<file path="src/rtl/apb_master_arbiter.sv">
// Round-robin front end that shares one APB master command port among NUM_REQ requesters.
// One transaction in flight at a time: IDLE -> ISSUE -> WAIT -> RESP, with a WAIT-state watchdog.
module apb_master_arbiter #(
  parameter int NUM_REQ    = 4,
  parameter int ADDR_WIDTH = 32,
  parameter int DATA_WIDTH = 32,
  parameter int TIMEOUT    = 256
) (
  input  logic                              PCLK,
  input  logic                              PRESET,
  input  logic [NUM_REQ-1:0]                req_valid,
  input  logic [NUM_REQ-1:0]                req_write,
  input  logic [NUM_REQ*ADDR_WIDTH-1:0]     req_addr,
  input  logic [NUM_REQ*DATA_WIDTH-1:0]     req_wdata,
  input  logic [NUM_REQ*DATA_WIDTH/8-1:0]   req_strb,
  output logic [NUM_REQ-1:0]                req_ready,
  output logic [NUM_REQ-1:0]                rsp_valid,
  output logic [DATA_WIDTH-1:0]             rsp_rdata,
  output logic                              rsp_error,
  output logic                              transfer,
  output logic                              write_read,
  output logic [ADDR_WIDTH-1:0]             addr_in,
  output logic [DATA_WIDTH-1:0]             wdata_in,
  output logic [DATA_WIDTH/8-1:0]           strb_in,
  input  logic                              transfer_done,
  input  logic [DATA_WIDTH-1:0]             rdata_out,
  input  logic                              error,
  output logic [1:0]                        dbg_state_o,
  output logic [$clog2(NUM_REQ)-1:0]        dbg_rr_ptr_o
);

  localparam int IW  = $clog2(NUM_REQ);
  localparam int SW  = DATA_WIDTH / 8;
  localparam int WDW = (TIMEOUT > 1) ? $clog2(TIMEOUT) : 1;
  localparam logic [WDW-1:0] WD_LAST = WDW'((TIMEOUT > 0) ? TIMEOUT - 1 : 0);

  typedef enum logic [1:0] {S_IDLE, S_ISSUE, S_WAIT, S_RESP} state_t;

  state_t                  state_q, state_d;
  logic [IW-1:0]           rr_ptr_q, rr_ptr_d;
  logic [IW-1:0]           grant_q, grant_d;
  logic                    wr_q, wr_d;
  logic [ADDR_WIDTH-1:0]   addr_q, addr_d;
  logic [DATA_WIDTH-1:0]   wdata_q, wdata_d;
  logic [SW-1:0]           strb_q, strb_d;
  logic                    xfer_q, xfer_d;
  logic [DATA_WIDTH-1:0]   rdata_q, rdata_d;
  logic                    err_q, err_d;
  logic [WDW-1:0]          wdog_q, wdog_d;
  logic [IW-1:0]           win_idx;
  logic                    any_valid;
  logic                    wd_expired;

  // Winner is the first valid requester at or after rr_ptr; lower k overrides, so rr_ptr ranks highest.
  always_comb begin
    int idx;
    idx       = 0;
    win_idx   = '0;
    any_valid = |req_valid;
    for (int k = NUM_REQ - 1; k >= 0; k--) begin
      idx = int'(rr_ptr_q) + k;
      if (idx >= NUM_REQ) idx = idx - NUM_REQ;
      if (req_valid[idx]) win_idx = IW'(idx);
    end
  end

  assign wd_expired = (TIMEOUT != 0) && (wdog_q == WD_LAST);

  // Handshake: a command is accepted in the cycle where req_valid[i] && req_ready[i]; ready is only
  // ever raised in IDLE, for the single round-robin winner, and requesters hold payload until then.
  always_comb begin
    state_d   = state_q;
    rr_ptr_d  = rr_ptr_q;
    grant_d   = grant_q;
    wr_d      = wr_q;
    addr_d    = addr_q;
    wdata_d   = wdata_q;
    strb_d    = strb_q;
    xfer_d    = 1'b0;
    rdata_d   = rdata_q;
    err_d     = err_q;
    wdog_d    = wdog_q;
    req_ready = '0;
    rsp_valid = '0;
    case (state_q)
      S_IDLE: begin
        if (any_valid) begin
          req_ready[win_idx] = 1'b1;
          grant_d = win_idx;
          wr_d    = req_write[win_idx];
          addr_d  = req_addr[win_idx*ADDR_WIDTH +: ADDR_WIDTH];
          wdata_d = req_wdata[win_idx*DATA_WIDTH +: DATA_WIDTH];
          strb_d  = req_write[win_idx] ? req_strb[win_idx*SW +: SW] : '0;
          xfer_d  = 1'b1;
          state_d = S_ISSUE;
        end
      end
      S_ISSUE: state_d = S_WAIT;
      S_WAIT: begin
        if (TIMEOUT != 0) wdog_d = wdog_q + 1'b1;
        // A completion in the same cycle as expiry still delivers the slave's result.
        if (transfer_done) begin
          rdata_d = wr_q ? '0 : rdata_out;
          err_d   = error;
          state_d = S_RESP;
        end else if (wd_expired) begin
          rdata_d = '0;
          err_d   = 1'b1;
          state_d = S_RESP;
        end
      end
      S_RESP: begin
        rsp_valid[grant_q] = 1'b1;
        rr_ptr_d = (grant_q == IW'(NUM_REQ - 1)) ? '0 : grant_q + 1'b1;
        wdog_d   = '0;
        wr_d     = 1'b0;
        addr_d   = '0;
        wdata_d  = '0;
        strb_d   = '0;
        rdata_d  = '0;
        err_d    = 1'b0;
        state_d  = S_IDLE;
      end
      default: state_d = S_IDLE;
    endcase
    if (PRESET) req_ready = '0;
  end

  always_ff @(posedge PCLK or posedge PRESET) begin
    if (PRESET) begin
      state_q  <= S_IDLE;
      rr_ptr_q <= '0;
      grant_q  <= '0;
      wr_q     <= 1'b0;
      addr_q   <= '0;
      wdata_q  <= '0;
      strb_q   <= '0;
      xfer_q   <= 1'b0;
      rdata_q  <= '0;
      err_q    <= 1'b0;
      wdog_q   <= '0;
    end else begin
      state_q  <= state_d;
      rr_ptr_q <= rr_ptr_d;
      grant_q  <= grant_d;
      wr_q     <= wr_d;
      addr_q   <= addr_d;
      wdata_q  <= wdata_d;
      strb_q   <= strb_d;
      xfer_q   <= xfer_d;
      rdata_q  <= rdata_d;
      err_q    <= err_d;
      wdog_q   <= wdog_d;
    end
  end

  assign transfer     = xfer_q;
  assign write_read   = wr_q;
  assign addr_in      = addr_q;
  assign wdata_in     = wdata_q;
  assign strb_in      = strb_q;
  assign rsp_rdata    = rdata_q;
  assign rsp_error    = err_q;
  assign dbg_state_o  = state_q;
  assign dbg_rr_ptr_o = rr_ptr_q;

endmodule
</file>
<file path="config.mk">
export PLATFORM = ihp-sg13g2
export DESIGN_NAME = apb_master_arbiter
export DESIGN_NICKNAME = d
export VERILOG_FILES = /design/src/rtl/apb_master_arbiter.sv
export SDC_FILE = /design/constraint.sdc
export NUM_CORES = 1
export LEC_CHECK = 0
export ABC_CLOCK_PERIOD_IN_PS = 3800
export BUFFER_PORTS_ARGS = -buffer_cell sg13g2_buf_1
export CORE_UTILIZATION = 47
export CTS_CLUSTER_DIAMETER = 40
export DETAILED_ROUTE_END_ITERATION = 12
export PLACE_DENSITY = 0.83
export SLEW_MARGIN = 20
export SYNTH_ARGS = -nofsm -noshare
export SYNTH_HDL_FRONTEND = slang
export SYNTH_SLANG_ARGS = --single-unit
</file>
<file path="constraint.sdc">
create_clock -name PCLK -period 3.8 [get_ports PCLK]
set_input_delay 1.14 -clock PCLK [delete_from_list [all_inputs] [get_ports PCLK]]
set_output_delay 1.14 -clock PCLK [all_outputs]
set_load 0.05 [all_outputs]
</file>
# Yosys cells after proc, flatten, opt, wreduce, memory -nomap -nowiden
# Index checks and enable logic that the tools add are counted.
# classes
add_sub_neg	9
order_cmp	12
muxes	54
shifts	3
eq_ne	7
reduce_logical	10
# op_table
op	n
2-to-1 mux 32 bit	9
variable part select 128 x 8 -> 32 bit	2
one-hot mux 32 bit (2 select lines)	3
< comparator 32 x 4 -> 1 bit (second input constant)	4
2-to-1 mux 4 bit	6
2-to-1 mux 1 bit	16
2-to-1 mux 2 bit	8
one-hot mux 8 bit (2 select lines)	1
variable part select 16 x 5 -> 4 bit	1
subtractor 3 x 3 -> 4 bit (second input constant)	3
binary-select mux 1 bit (select 2 bit)	5
>= comparator 3 bit (second input constant)	3
adder 8 x 1 -> 8 bit (second input constant)	1
equality test 8 bit (second input constant)	1
one-hot mux 2 bit (4 select lines)	1
one-hot mux 4 bit (2 select lines)	1
AND reduction 2 bit	4
adder 2 x 2 -> 3 bit (second input constant)	2
equality test 2 bit (second input constant)	3
< comparator 2 x 3 -> 1 bit (second input constant)	2
demux 1 bit (select 2 bit)	2
>= comparator 2 x 1 -> 1 bit (second input constant)	2
one-hot mux 1 bit (2 select lines)	2
nonzero test 2 bit	2
other kinds (10)	11
# word_totals
output_inout_bits	115
in_bits	316
ff_bits	117

# Depth between registers and ports, before layout
# Gate-level depths: netlist of the first run.
# logic_depth
word_depth	17
ltp_mapped	9
mapped_depth_nobuf	6

# Least setup slack after synthesis of the first run
# Ideal clock, no wire load.
# synth_timing
path_type	in2out
from	input port req_valid[3]
to	output port req_ready[0]
n_path_buf	1
setup_slack_ns	0.440
t_required_ns	2.660
cell_stages	5
arrival_time_ns	2.220
path_cell_list	nor2b_1 -> a21o_1 -> a221oi_1 -> buf_4 -> nor4_1
# synth_between
elab_chain_len	14
word_cells_on_any_way	25
# synth_rtl
item	line_no	source
start: declaration	11	input logic [NUM_REQ-1:0] req_valid,
binary-select mux 1 bit (select 2 bit)	63	if (req_valid[idx]) win_idx = IW'(idx);
2-to-1 mux 1 bit (not written as such) (2 in series)	63	
2-to-1 mux 2 bit (4 in series)	63	
< comparator 2 x 3 -> 1 bit (not written as such) or >= comparator 2 x 1 -> 1 bit (tied branches)	88	req_ready[win_idx] = 1'b1;
logical AND 1 bit (not written as such)	88	
2-to-1 mux 1 bit (not written as such)	88	
demux 1 bit (select 2 bit)	88	
2-to-1 mux 4 bit *	87	if (any_valid) begin
2-to-1 mux 4 bit *	85	case (state_q)
2-to-1 mux 4 bit *	126	if (PRESET) req_ready = '0;
end: declaration	16	output logic [NUM_REQ-1:0] req_ready,
# Every way passes the cells marked *; elsewhere a longest branch is shown, timed or not. The select of a mux whose other input is x is not followed.

# Worst setup path after layout of the first run
# layout_timing
from	input port req_valid[3]
to	output port req_ready[1]
# Same word-level chain as after synthesis.

==> results of run 1 <==
==> final cells by class <==
cell class | count | area share (%)
clock buffers | 49 | 8.90
clock inverters | 11 | 0.354
inverters | 9 | 0.290
multi-input cells | 487 | 34.2
flip-flops and latches | 117 | 33.9
repair buffers | 517 | 22.3
==> layer usage <==
layer	vias to the layer above	wire length, microns	track usage (%)
Metal1	3491	-	-
Metal2	3197	17600	28.6
Metal3	166	17000	20.4
Metal4	0	1060	0.382
Metal5	-	0	0
==> flip-flops by register name (all words and copies together), names as in the netlist <==
| register | count |
|---|---|
| rsp_error | 1 |
| rsp_rdata | 32 |
| transfer | 1 |
| dbg_state_o | 2 |
| write_read | 1 |
| addr_in | 32 |
| wdata_in | 32 |
| wdog_q | 8 |
| grant_q | 2 |
| strb_in | 4 |
| dbg_rr_ptr_o | 2 |
==> metrics by stage <==
step	util (%)	cells	instance area, sq um	setup WS, ps
after floorplan	-	665	12100	440
after global placement	60.2	1130	15300	480
after detailed placement	60.2	1130	15300	424
after CTS	66.4	1190	16900	454
after global routing	66.4	1190	16900	354
final	66.4	1190	16900	468
==> worst register-to-register path, delay by kind of cell (launching register included) <==
kind,cells,stage delay (ps)
compound gates,2,170
buf+inv,6,1240
flops,1,240
mux,1,210
simple gates,3,430
==> power by group through the flow <==
stage          clock [mW]  combinational, mW  sequential [mW]
6_report             1.75               2.76             2.63
5_1_grt              1.83               2.94             2.67
4_1_cts              1.75               2.76             2.63
3_5_place_dp            0               2.76             2.64
3_3_place_gp            0               2.72             2.62
2_1_floorplan           0               1.31             3.41
==> layout by cell type (no fill, tap or decap), types with 5 or more instances in the layout <==
| master | netlist | routed |
|---|---|---|
| nor2_1 | 9 | 9 |
| and2_1 | 34 | 34 |
| a21o_1 | 38 | 38 |
| nor2b_1 | 7 | 7 |
| buf_16 | 3 | 16 |
| inv_1 | 9 | 20 |
| o21ai_1 | 19 | 19 |
| mux4_1 | 5 | 5 |
| nand2_1 | 149 | 149 |
| dfrbpq_1 | 117 | 117 |
| buf_8 | 1 | 34 |
| nor3_1 | 8 | 8 |
| buf_1 | 15 | 512 |
| a21oi_1 | 7 | 7 |
| mux2_1 | 129 | 129 |
| a22oi_1 | 64 | 64 |
==> path summary, 6_finish.rpt <==
check | depth (start not counted) | end | slack [ps] | startpoint
max | 7 | req_ready[1] | 470 | req_valid[3]
min | 2 | addr_in[20] | 280 | addr_in[20]
max reg2reg | 12 | addr_in[13] | 1400 | dbg_rr_ptr_o[1]
min reg2reg | 2 | addr_in[20] | 280 | addr_in[20]
max in group asynchronous | 5 | rsp_rdata[12] | 1860 | PRESET
min in group asynchronous | 2 | wdata_in[20] | 1210 | PRESET
==> logic make-up (layout without fill, tap and decap cells) <==
family	count (synthesis)	in the layout	synth area share, %
AO/OA/AOI/OAI	130	130	11.9
multiplexers	135	135	21.0
flip-flops	117	117	47.2
XOR/XNOR	2	2	0.239
AND/OR/NAND/NOR	220	220	14.4
buffers and inverters	61	586	5.26
==> metrics.md, run 1 <==
| Metric | Value |
|---|---|
| Vias in the first global route | `about 7200` |
| Core footprint | `roughly 0.025 sq mm` |
| Row cnt | `42` |
| Max Cap Violations | `0` |
| Synth top cells by count | `nand2_1 (149), mux2_1 (129), dfrbpq_1 (117), a22oi_1 (64), a21o_1 (38)` |
| Synth area leaders | `dfrbpq_1 (47%), mux2_1 (19%), nand2_1 (8.9%)` |
| Initial cell density of the core | `47.7%` |
| Largest net degree at the start of global routing | `17` |
| Netlist Area Pre-Place | `0.0121 sq mm` |
| Seq cells post-synth | `117` |
| Internal power | `4.63 mW` |
| Dpl hpwl | `30100 microns` |
| Switching pwr | `2.50 mW` |
| Post_cts resized | `0` |
| CTS H-tree depth | `5` |
| Synth Area per Inst | `18.3 sq um` |
| Post-DR wirelength/cell | `around 30 microns` |
| Buf+Inv Stages, Crit Path | `2` |
| Multi-input gate area | `between 0.005 and 0.006 sq mm` |
| CTS root buf | `buf_8` |
| Final Wtd Congestion | `0.667` |
| WS Path Type | `in -> out` |
| Max Freq | `between 300 and 400 MHz` |
| Critical Path Fanout Max | `5` |
| # hold bufs at CTS | `0` |
| Post-CTS Setup Inserts | `0` |
| Clock slew at reported path FFs | `20 ps` |
| Post-synth top flop | `dfrbpq_1` |
| First-pass GRT wire length | `52900 microns` |
| Arrival @ worst endpoint | `2190 ps` |
| NumNets Final | `around 1500` |
| Post-synth net total | `981` |
| First DRT Iteration DRCs | `386` |
| Worst slew pin tran | `483 ps` |
| RSZ-0062 raised after global routing | `false` |
| Crit-path leading delay family | `simple AND/OR/NAND/NOR gates` |
| Slew Limit Fails | `0` |
| Clock share of power | `24.5%` |
| Total power | `7.14 mW` |
| Switching Fraction | `35.1%` |
| Max-fanout violation count | `1` |
| Chip width | `196 microns` |
| Clock Tree Buf Depth | `3` |
| Clock sink total | `117` |
| Die extent in y | `around 200 microns` |
| Area growth syn-to-layout | `39.1%` |
| Final Hold Vio Count | `0` |
| Critical-path cell list | `buf_1 > nor2b_1 > o21ai_1 > nand3b_1 > nor2_1 > and2_1 > buf_1` |
| Clock skew | `5.01 ps` |
| First drt pass iteration count | `5` |
| Post-synth cell types | `32` |
| Initial antenna violation count | `0` |
| Final setup violation count | `0` |
| Part of the Yosys area used for sequential elements | `a little under half` |
| Count leader, synth | `nand2_1` |
| Critical-path top delay cell | `nand3b_1` |
| Worst EP required | `2660 ps` |
| WL final | `35700 microns` |
| HP Class | `reg -> reg` |
| Status | `finished, violations left` |
| TNS Setup | `0 ps` |
| Part of the cycle the worst path needs | `87.7%` |
| Via count | `6854` |
| Fillers | `approximately 1200` |
| Most frequent CP cell | `buf_1` |
| DRC errors left | `0` |
| Register area | `between 0.005 and 0.006 sq mm` |
| Diode count | `0` |
| Leading area contributor after synthesis | `dfrbpq_1` |
| Routed vias/inst | `approximately 5.8` |
| IO Count | `431` |
| CP endpoint kind | `primary output` |
| Num CTS Buffers | `roughly 50` |
| Die area | `0.0383 sq mm` |
| Critical Path Start Type | `input port` |
| Combinational power share | `38.7%` |
| GR Overflow Total | `0` |
| DRT antenna net count | `0` |
| Mapped Cells | `665` |
| Post-synth top area share | `47.2%` |
| Worst hold margin | `approximately 280 ps` |
| YS warnings | `1` |
| Leak | `approximately 660 nW` |
| Total Routing Usage GR | `12.1%` |
| Tmin final | `3330 ps` |
| Worst slew margin | `80.7%` |
| Share of layout cells above drive strength 1 | `4.87%` |
| Skew-Pair Late Insertion Delay | `360 ps` |
| TritonCTS clock tree | `done` |
| Failing checks | `max-fanout violations` |
| Sequential share of power | `36.8%` |
| Peak supply drop | `9.90 mV` |
| PD cells | `422 mW/mm^2` |
| TAP cells | `0` |
| Worst path max stage delay | `roughly 350 ps` |
| IO Port Bufs | `430` |
No activity file was read; power rests on OpenSTA's default activity.
==> run 2, diff against run 1 <==
--- a/config.mk
+++ b/config.mk
@@ -8,6 +8,7 @@
 export ABC_CLOCK_PERIOD_IN_PS = 3800
 export BUFFER_PORTS_ARGS = -buffer_cell sg13g2_buf_1
 export CORE_UTILIZATION = 47
+export CTS_BUF_LIST = sg13g2_buf_4
 export CTS_CLUSTER_DIAMETER = 40
 export DETAILED_ROUTE_END_ITERATION = 12
 export PLACE_DENSITY = 0.83
==> run 2 against run 1 <==
Compared with the run above: the run still ends with max-fanout violations unresolved; design area decreased by 4.7%; highest routed layer is now Metal5; via count increased by 0.20%; critical endpoint unchanged; worst setup slack got worse by 3.6 ps.
==> metrics.md, run 2 (synthesized netlist as in run 1, its figures left out) <==
| Metric | Value |
|---|---|
| Status | `finished, violations left` |
| Failing checks | `max-fanout violations` |
| Clock share of power | `13.3% (-11 points)` |
| Core footprint | `0.0255 sq mm (unchanged)` |
| NumNets Final | `1497 (unchanged)` |
| Clock skew | `13.7 ps (+8.72 ps)` |
| First drt pass iteration count | `4 (-1)` |
| Final setup violation count | `0 (unchanged)` |
| Critical-path top delay cell | `nand3b_1` |
| IO Count | `431 (unchanged)` |
| Post-DR wirelength/cell | `29.9 microns (-0.45%)` |
| Tmin final | `3340 ps (+3.58 ps)` |
| Most frequent CP cell | `buf_1` |
| Max Freq | `300 MHz (-0.11%)` |
| TritonCTS clock tree | `done` |
| Die area | `0.0383 sq mm (unchanged)` |
| Combinational power share | `44.4% (+5.7 points)` |
| DRT antenna net count | `0 (unchanged)` |
| RSZ-0062 raised after global routing | `false` |
| Arrival @ worst endpoint | `2200 ps (about the same)` |
| Metal2 Wirelength | `17400 microns (-1.1%)` |
| Switching pwr | `2.35 mW (-6.1%)` |
| Diode count | `0 (unchanged)` |
| Row cnt | `42 (unchanged)` |
| Area growth syn-to-layout | `32.6%` |
| Dpl hpwl | `30100 microns (unchanged)` |
| Internal power | `3.85 mW (-17%)` |
| Num CTS Buffers | `49 (unchanged)` |
| Sequential share of power | `42.3% (+5.5 points)` |
| HP Class | `reg -> reg` |
| TAP cells | `0 (unchanged)` |
| WL Metal3 | `17000 microns (about the same)` |
| WS Path Type | `in -> out` |
| Worst path max stage delay | `340 ps (about the same)` |
| Final cell count without fillers | `1190 (unchanged)` |
| Routed vias/inst | `5.77 (+0.20%)` |
| Metal4 wire length | `1100 microns (+3.3%)` |
| Max-fanout violation count | `1 (unchanged)` |
| CTS root buf | `buf_4` |
| Buf+Inv Stages, Crit Path | `2 (unchanged)` |
| Commonest non-fill, non-tap cells in the layout | `buf_1 (512), nand2_1 (149), mux2_1 (129)` |
| Worst slew pin tran | `478 ps (-4.81 ps)` |
| Final instance area | `0.0161 sq mm (-4.7%)` |
| Post-CTS Setup Inserts | `0 (unchanged)` |
| CP endpoint kind | `primary output` |
| Crit-path leading delay family | `simple AND/OR/NAND/NOR gates` |
| DRC errors left | `0 (unchanged)` |
| TNS Setup | `0 ps (unchanged)` |
| Initial cell density of the core | `47.7% (unchanged)` |
| Final Wtd Congestion | `0.667 (unchanged)` |
| First DRT Iteration DRCs | `388 (+0.52%)` |
| CTS H-tree depth | `5 (unchanged)` |
| Via count | `6868 (+0.20%)` |
| Pre-CTS setup slack | `424 ps (unchanged)` |
| Die extent in y | `196 microns (unchanged)` |
| PD cells | `385 mW/mm^2 (-8.8%)` |
| Worst EP required | `2660 ps (about the same)` |
| Skew-Pair Late Insertion Delay | `380 ps (+20 ps)` |
| Share of layout cells above drive strength 1 | `4.87% (unchanged)` |
| # hold bufs at CTS | `0 (unchanged)` |
| WL final | `35500 microns (-0.45%)` |
| Max Cap Violations | `0 (unchanged)` |
| Clock slew at reported path FFs | `30 ps (about the same)` |
| Cell count after placement | `1130 (unchanged)` |
| Placed Instance Area | `0.0153 sq mm (unchanged)` |
| Commonest non-fill, non-tap cell in the layout | `buf_1` |
| Clock sink total | `117 (unchanged)` |
| Part of the cycle the worst path needs | `87.8% (+0.094 points)` |
| Final Hold Vio Count | `0 (unchanged)` |
| Critical Path Start Type | `input port` |
| Chip width | `196 microns (unchanged)` |
| Vias in the first global route | `7249 (unchanged)` |
| Peak supply drop | `3.66 mV (-63%)` |
| Initial antenna violation count | `0 (unchanged)` |
| Clock Tree Buf Depth | `3 (unchanged)` |
| Critical Path Fanout Max | `5 (unchanged)` |
| Switching Fraction | `37.9% (+2.8 points)` |
| First-pass GRT wire length | `52500 microns (-0.64%)` |
| Critical-path cell list | `buf_1 > nor2b_1 > o21ai_1 > nand3b_1 > nor2_1 > and2_1 > buf_1` |
| Total Routing Usage GR | `12.1% (-0.051 points)` |
| GR Overflow Total | `0 (unchanged)` |
| Leak | `674 nW (+2.4%)` |
| Largest net degree at the start of global routing | `17 (unchanged)` |
| Worst slew margin | `80.9% (+0.19 points)` |
| Slew Limit Fails | `0 (unchanged)` |
| Setup WS post-layout | `465 ps (-3.58 ps)` |
| IO Port Bufs | `430 (unchanged)` |
| Total power | `6.20 mW (-13%)` |
| Post_cts resized | `0 (unchanged)` |
-- run 2: cell types whose count changed in the layout (fill, tap and decap cells not counted) --
cell	previous run	this run
buf_4	0	49
buf_8	34	1
buf_16	16	0
-- run 2: tightest hold or removal path, stage by stage, from the launching register on --
cell and delay (ps):
dfrbpq_1 180, nand2_1 30, nand2_1 40
-- run 2: power groups by stage --
| stage | logic, mW | clock network, mW | registers, mW |
|---|---|---|---|
| detailed placement | 2.76 | 0 | 2.64 |
| global route | 2.94 | 0.901 | 2.66 |
| global placement | 2.72 | 0 | 2.62 |
| finish | 2.75 | 0.826 | 2.62 |
| CTS | 2.76 | 0.831 | 2.62 |
| floorplan | 1.31 | 0 | 3.41 |
-- run 2: cell type report --
class	count	area, sq um
Clock buffer	49	711
Sequential cell	117	5730
Timing Repair Buffer	517	3780
Inverter	9	49.0
Multi-Input combinational cell	487	5780
Clock inverter	11	59.9
Fill cell	1314	9350
-- run 2: per-stage QoR --
step,hold slack (ps),utilization (%)
floorplan,268,-
global placement,267,60.2
detailed placement,271,60.2
CTS,282,63.3
global route,295,63.3
finish,279,63.3
-- run 2: worst paths after layout --
| path | startpoint | endpoint | slack [ps] | cells past startpoint |
|---|---|---|---|---|
| setup / recovery | req_valid[3] | req_ready[1] | 460 | 7 |
| hold / removal | addr_in[20] | addr_in[20] | 280 | 2 |
| setup reg to reg | dbg_rr_ptr_o[1] | addr_in[13] | 1370 | 12 |
| hold reg to reg | addr_in[20] | addr_in[20] | 280 | 2 |
| max in group asynchronous | PRESET | rsp_rdata[12] | 1870 | 5 |
| min in group asynchronous | PRESET | wdata_in[20] | 1180 | 2 |
-- run 2: per-layer routing --
| layer | part of all wire (%) | GRT usage (%) |
|---|---|---|
| Metal4 | 3.1 | 0.382 |
| Metal5 | 0.025 | 0 |
| Metal3 | 48 | 20.3 |
| Metal2 | 49 | 28.6 |
==> run 3, diff against run 2 <==
--- a/config.mk
+++ b/config.mk
@@ -6,12 +6,12 @@
 export NUM_CORES = 1
 export LEC_CHECK = 0
 export ABC_CLOCK_PERIOD_IN_PS = 3800
-export BUFFER_PORTS_ARGS = -buffer_cell sg13g2_buf_1
-export CORE_UTILIZATION = 47
+export CORE_UTILIZATION = 55
 export CTS_BUF_LIST = sg13g2_buf_4
 export CTS_CLUSTER_DIAMETER = 40
 export DETAILED_ROUTE_END_ITERATION = 12
-export PLACE_DENSITY = 0.83
+export DONT_BUFFER_PORTS = 1
+export PLACE_DENSITY = 0.73
 export SLEW_MARGIN = 20
 export SYNTH_ARGS = -nofsm -noshare
 export SYNTH_HDL_FRONTEND = slang
==> run 3 against run 2 <==
Compared with the run above: the run still ends with max-fanout violations unresolved; design area decreased by 18%; largest power group is now registers; clock power fell by 1%; utilization is 1.1 points lower; cell count shrank 36%; critical path depth fell by 2; non-clock buffer count decreased by 431; flip-flop and latch count unchanged; worst setup slack better by 67 ps; wire length down 10%.
==> metrics.md, run 3 (synthesized netlist as in run 1, its figures left out) <==
| Metric | Value |
|---|---|
| Worst slew margin | `71.7% (-9.2 points)` |
| Worst hold margin | `303 ps (+24.4 ps)` |
| Max Cap Violations | `0 (unchanged)` |
| Slew Limit Fails | `0 (unchanged)` |
| Die area | `0.0337 sq mm (-12%)` |
| Clock skew | `10.4 ps (-3.31 ps)` |
| CTS H-tree depth | `5 (unchanged)` |
| Leak | `591 nW (-12%)` |
| Row cnt | `38 (-9.5%)` |
| Dpl hpwl | `27200 microns (-9.5%)` |
| Total power | `6.02 mW (-2.9%)` |
| Skew-Pair Late Insertion Delay | `380 ps (about the same)` |
| Initial cell density of the core | `57.0% (+9.3 points)` |
| Chip width | `184 microns (-6.2%)` |
| CTS root buf | `buf_4` |
| Clock slew at reported path FFs | `40 ps (about the same)` |
| Fillers | `1050 (-20%)` |
| Final Wtd Congestion | `0.704 (+5.5%)` |
| Failing checks | `max-fanout violations` |
| Max Freq | `306 MHz (+2.0%)` |
| Commonest non-fill, non-tap cell in the layout | `nand2_1` |
| Die extent in y | `184 microns (-6.2%)` |
| Critical Path Start Type | `input port` |
| WL Metal3 | `14800 microns (-13%)` |
| Via count | `5405 (-21%)` |
| Vias in the first global route | `5564 (-23%)` |
| Diode count | `0 (unchanged)` |
| Final setup violation count | `0 (unchanged)` |
| Largest net degree at the start of global routing | `17 (unchanged)` |
| Metal4 wire length | `1040 microns (-5.6%)` |
| Part of the cycle the worst path needs | `86.0% (-1.8 points)` |
| Peak supply drop | `5.07 mV (+39%)` |
| Worst EP required | `2660 ps (about the same)` |
| Status | `finished, violations left` |
| IO Count | `431 (unchanged)` |
| Share of layout cells above drive strength 1 | `8.30% (+3.4 points)` |
| Worst slew pin tran | `708 ps (+230 ps)` |
| Post_cts resized | `0 (unchanged)` |
| RSZ-0062 raised after global routing | `false` |
| Metal2 Wirelength | `16000 microns (-7.9%)` |
| First-pass GRT wire length | `45200 microns (-14%)` |
| Tmin final | `3270 ps (-66.6 ps)` |
| WS Path Type | `in -> out` |
| TAP cells | `0 (unchanged)` |
| # hold bufs at CTS | `0 (unchanged)` |
| Multi-input gate area | `0.00578 sq mm (unchanged)` |
| HP Class | `reg -> reg` |
| Commonest non-fill, non-tap cells in the layout | `nand2_1 (149), mux2_1 (129), dfrbpq_1 (117)` |
| CP endpoint kind | `primary output` |
| Clock sink total | `117 (unchanged)` |
| IO Port Bufs | `0 (-100%)` |
| Register area | `0.00573 sq mm (unchanged)` |
| Post-DR wirelength/cell | `42.0 microns (+41%)` |
| First DRT Iteration DRCs | `281 (-28%)` |
| Num CTS Buffers | `49 (unchanged)` |
| NumNets Final | `1066 (-29%)` |
| TritonCTS clock tree | `done` |
| PD cells | `455 mW/mm^2 (+18%)` |
| GR Overflow Total | `0 (unchanged)` |
| Max-fanout violation count | `1 (unchanged)` |
| Post-CTS Setup Inserts | `0 (unchanged)` |
| Area growth syn-to-layout | `8.98%` |
| WL final | `31900 microns (-10%)` |
| Clock Tree Buf Depth | `3 (unchanged)` |
| DRC errors left | `0 (unchanged)` |
| Arrival @ worst endpoint | `2130 ps (-70 ps)` |
| Final Hold Vio Count | `0 (unchanged)` |
| DRT antenna net count | `0 (unchanged)` |
| First drt pass iteration count | `4 (unchanged)` |
| TNS Setup | `0 ps (unchanged)` |
| Core footprint | `0.0213 sq mm (-16%)` |
| Critical Path Fanout Max | `8 (+3)` |
| Routed vias/inst | `7.12 (+23%)` |
| Initial antenna violation count | `0 (unchanged)` |
| Total Routing Usage GR | `12.1% (+0.017 points)` |
run 3: cell count changes in the layout (fill, tap and decap cells not counted):
| cell | previous run | this run |
|---|---|---|
| buf_1 | 512 | 76 |
| buf_16 | 0 | 6 |
| buf_2 | 4 | 0 |
| buf_4 | 49 | 50 |
| buf_8 | 1 | 3 |
run 3: path summary, 6_finish.rpt:
kind,startpoint,to,slack (ps),depth (start not counted)
min in group asynchronous,PRESET,wdog_q[0],1010,1
hold / removal,wdog_q[3],wdog_q[3],300,1
setup / recovery,req_valid[3],req_ready[1],530,5
setup reg to reg,dbg_rr_ptr_o[0],addr_in[2],1300,16
max in group asynchronous,PRESET,addr_in[19],1980,4
hold reg to reg,wdog_q[3],wdog_q[3],300,1
run 3: area by class of cell:
cell class	count	share of cell area [%]
inverters	9	0.370
repair buffers	86	6.87
multi-input cells	487	43.6
flip-flops and latches	117	43.3
clock buffers	49	5.37
clock inverters	11	0.452
run 3: layer usage:
layer / share of wire (%) / global-route usage (%) / vias to the layer above
Metal5: 0 / 0 / -
Metal4: 3.2 / 0.239 / 0
Metal3: 47 / 19.5 / 144
Metal2: 50 / 29.7 / 2637
Metal1: - / - / 2624
run 3: power breakdown:
| group | switching (mW) | internal, mW |
|---|---|---|
| sequential | 1.10 | 2.44 |
| combinational | 0.818 | 0.840 |
| clock | 0.339 | 0.477 |
| total | 2.26 | 3.76 |
run 3: through the flow:
stage,area [sq um],utilization (%),std cells,setup slack (ps)
CTS,13200,62.1,759,547
detailed placement,12500,58.5,699,550
floorplan,12100,-,665,440
finish,13200,62.1,759,531
global route,13200,62.1,759,487
global placement,12500,58.5,699,557
run 3: critical path, stage by stage:
cell,delay (ps)
nor2b_1,40
o21ai_1,90
nand3b_1,460
nor2_1,130
and2_1,260
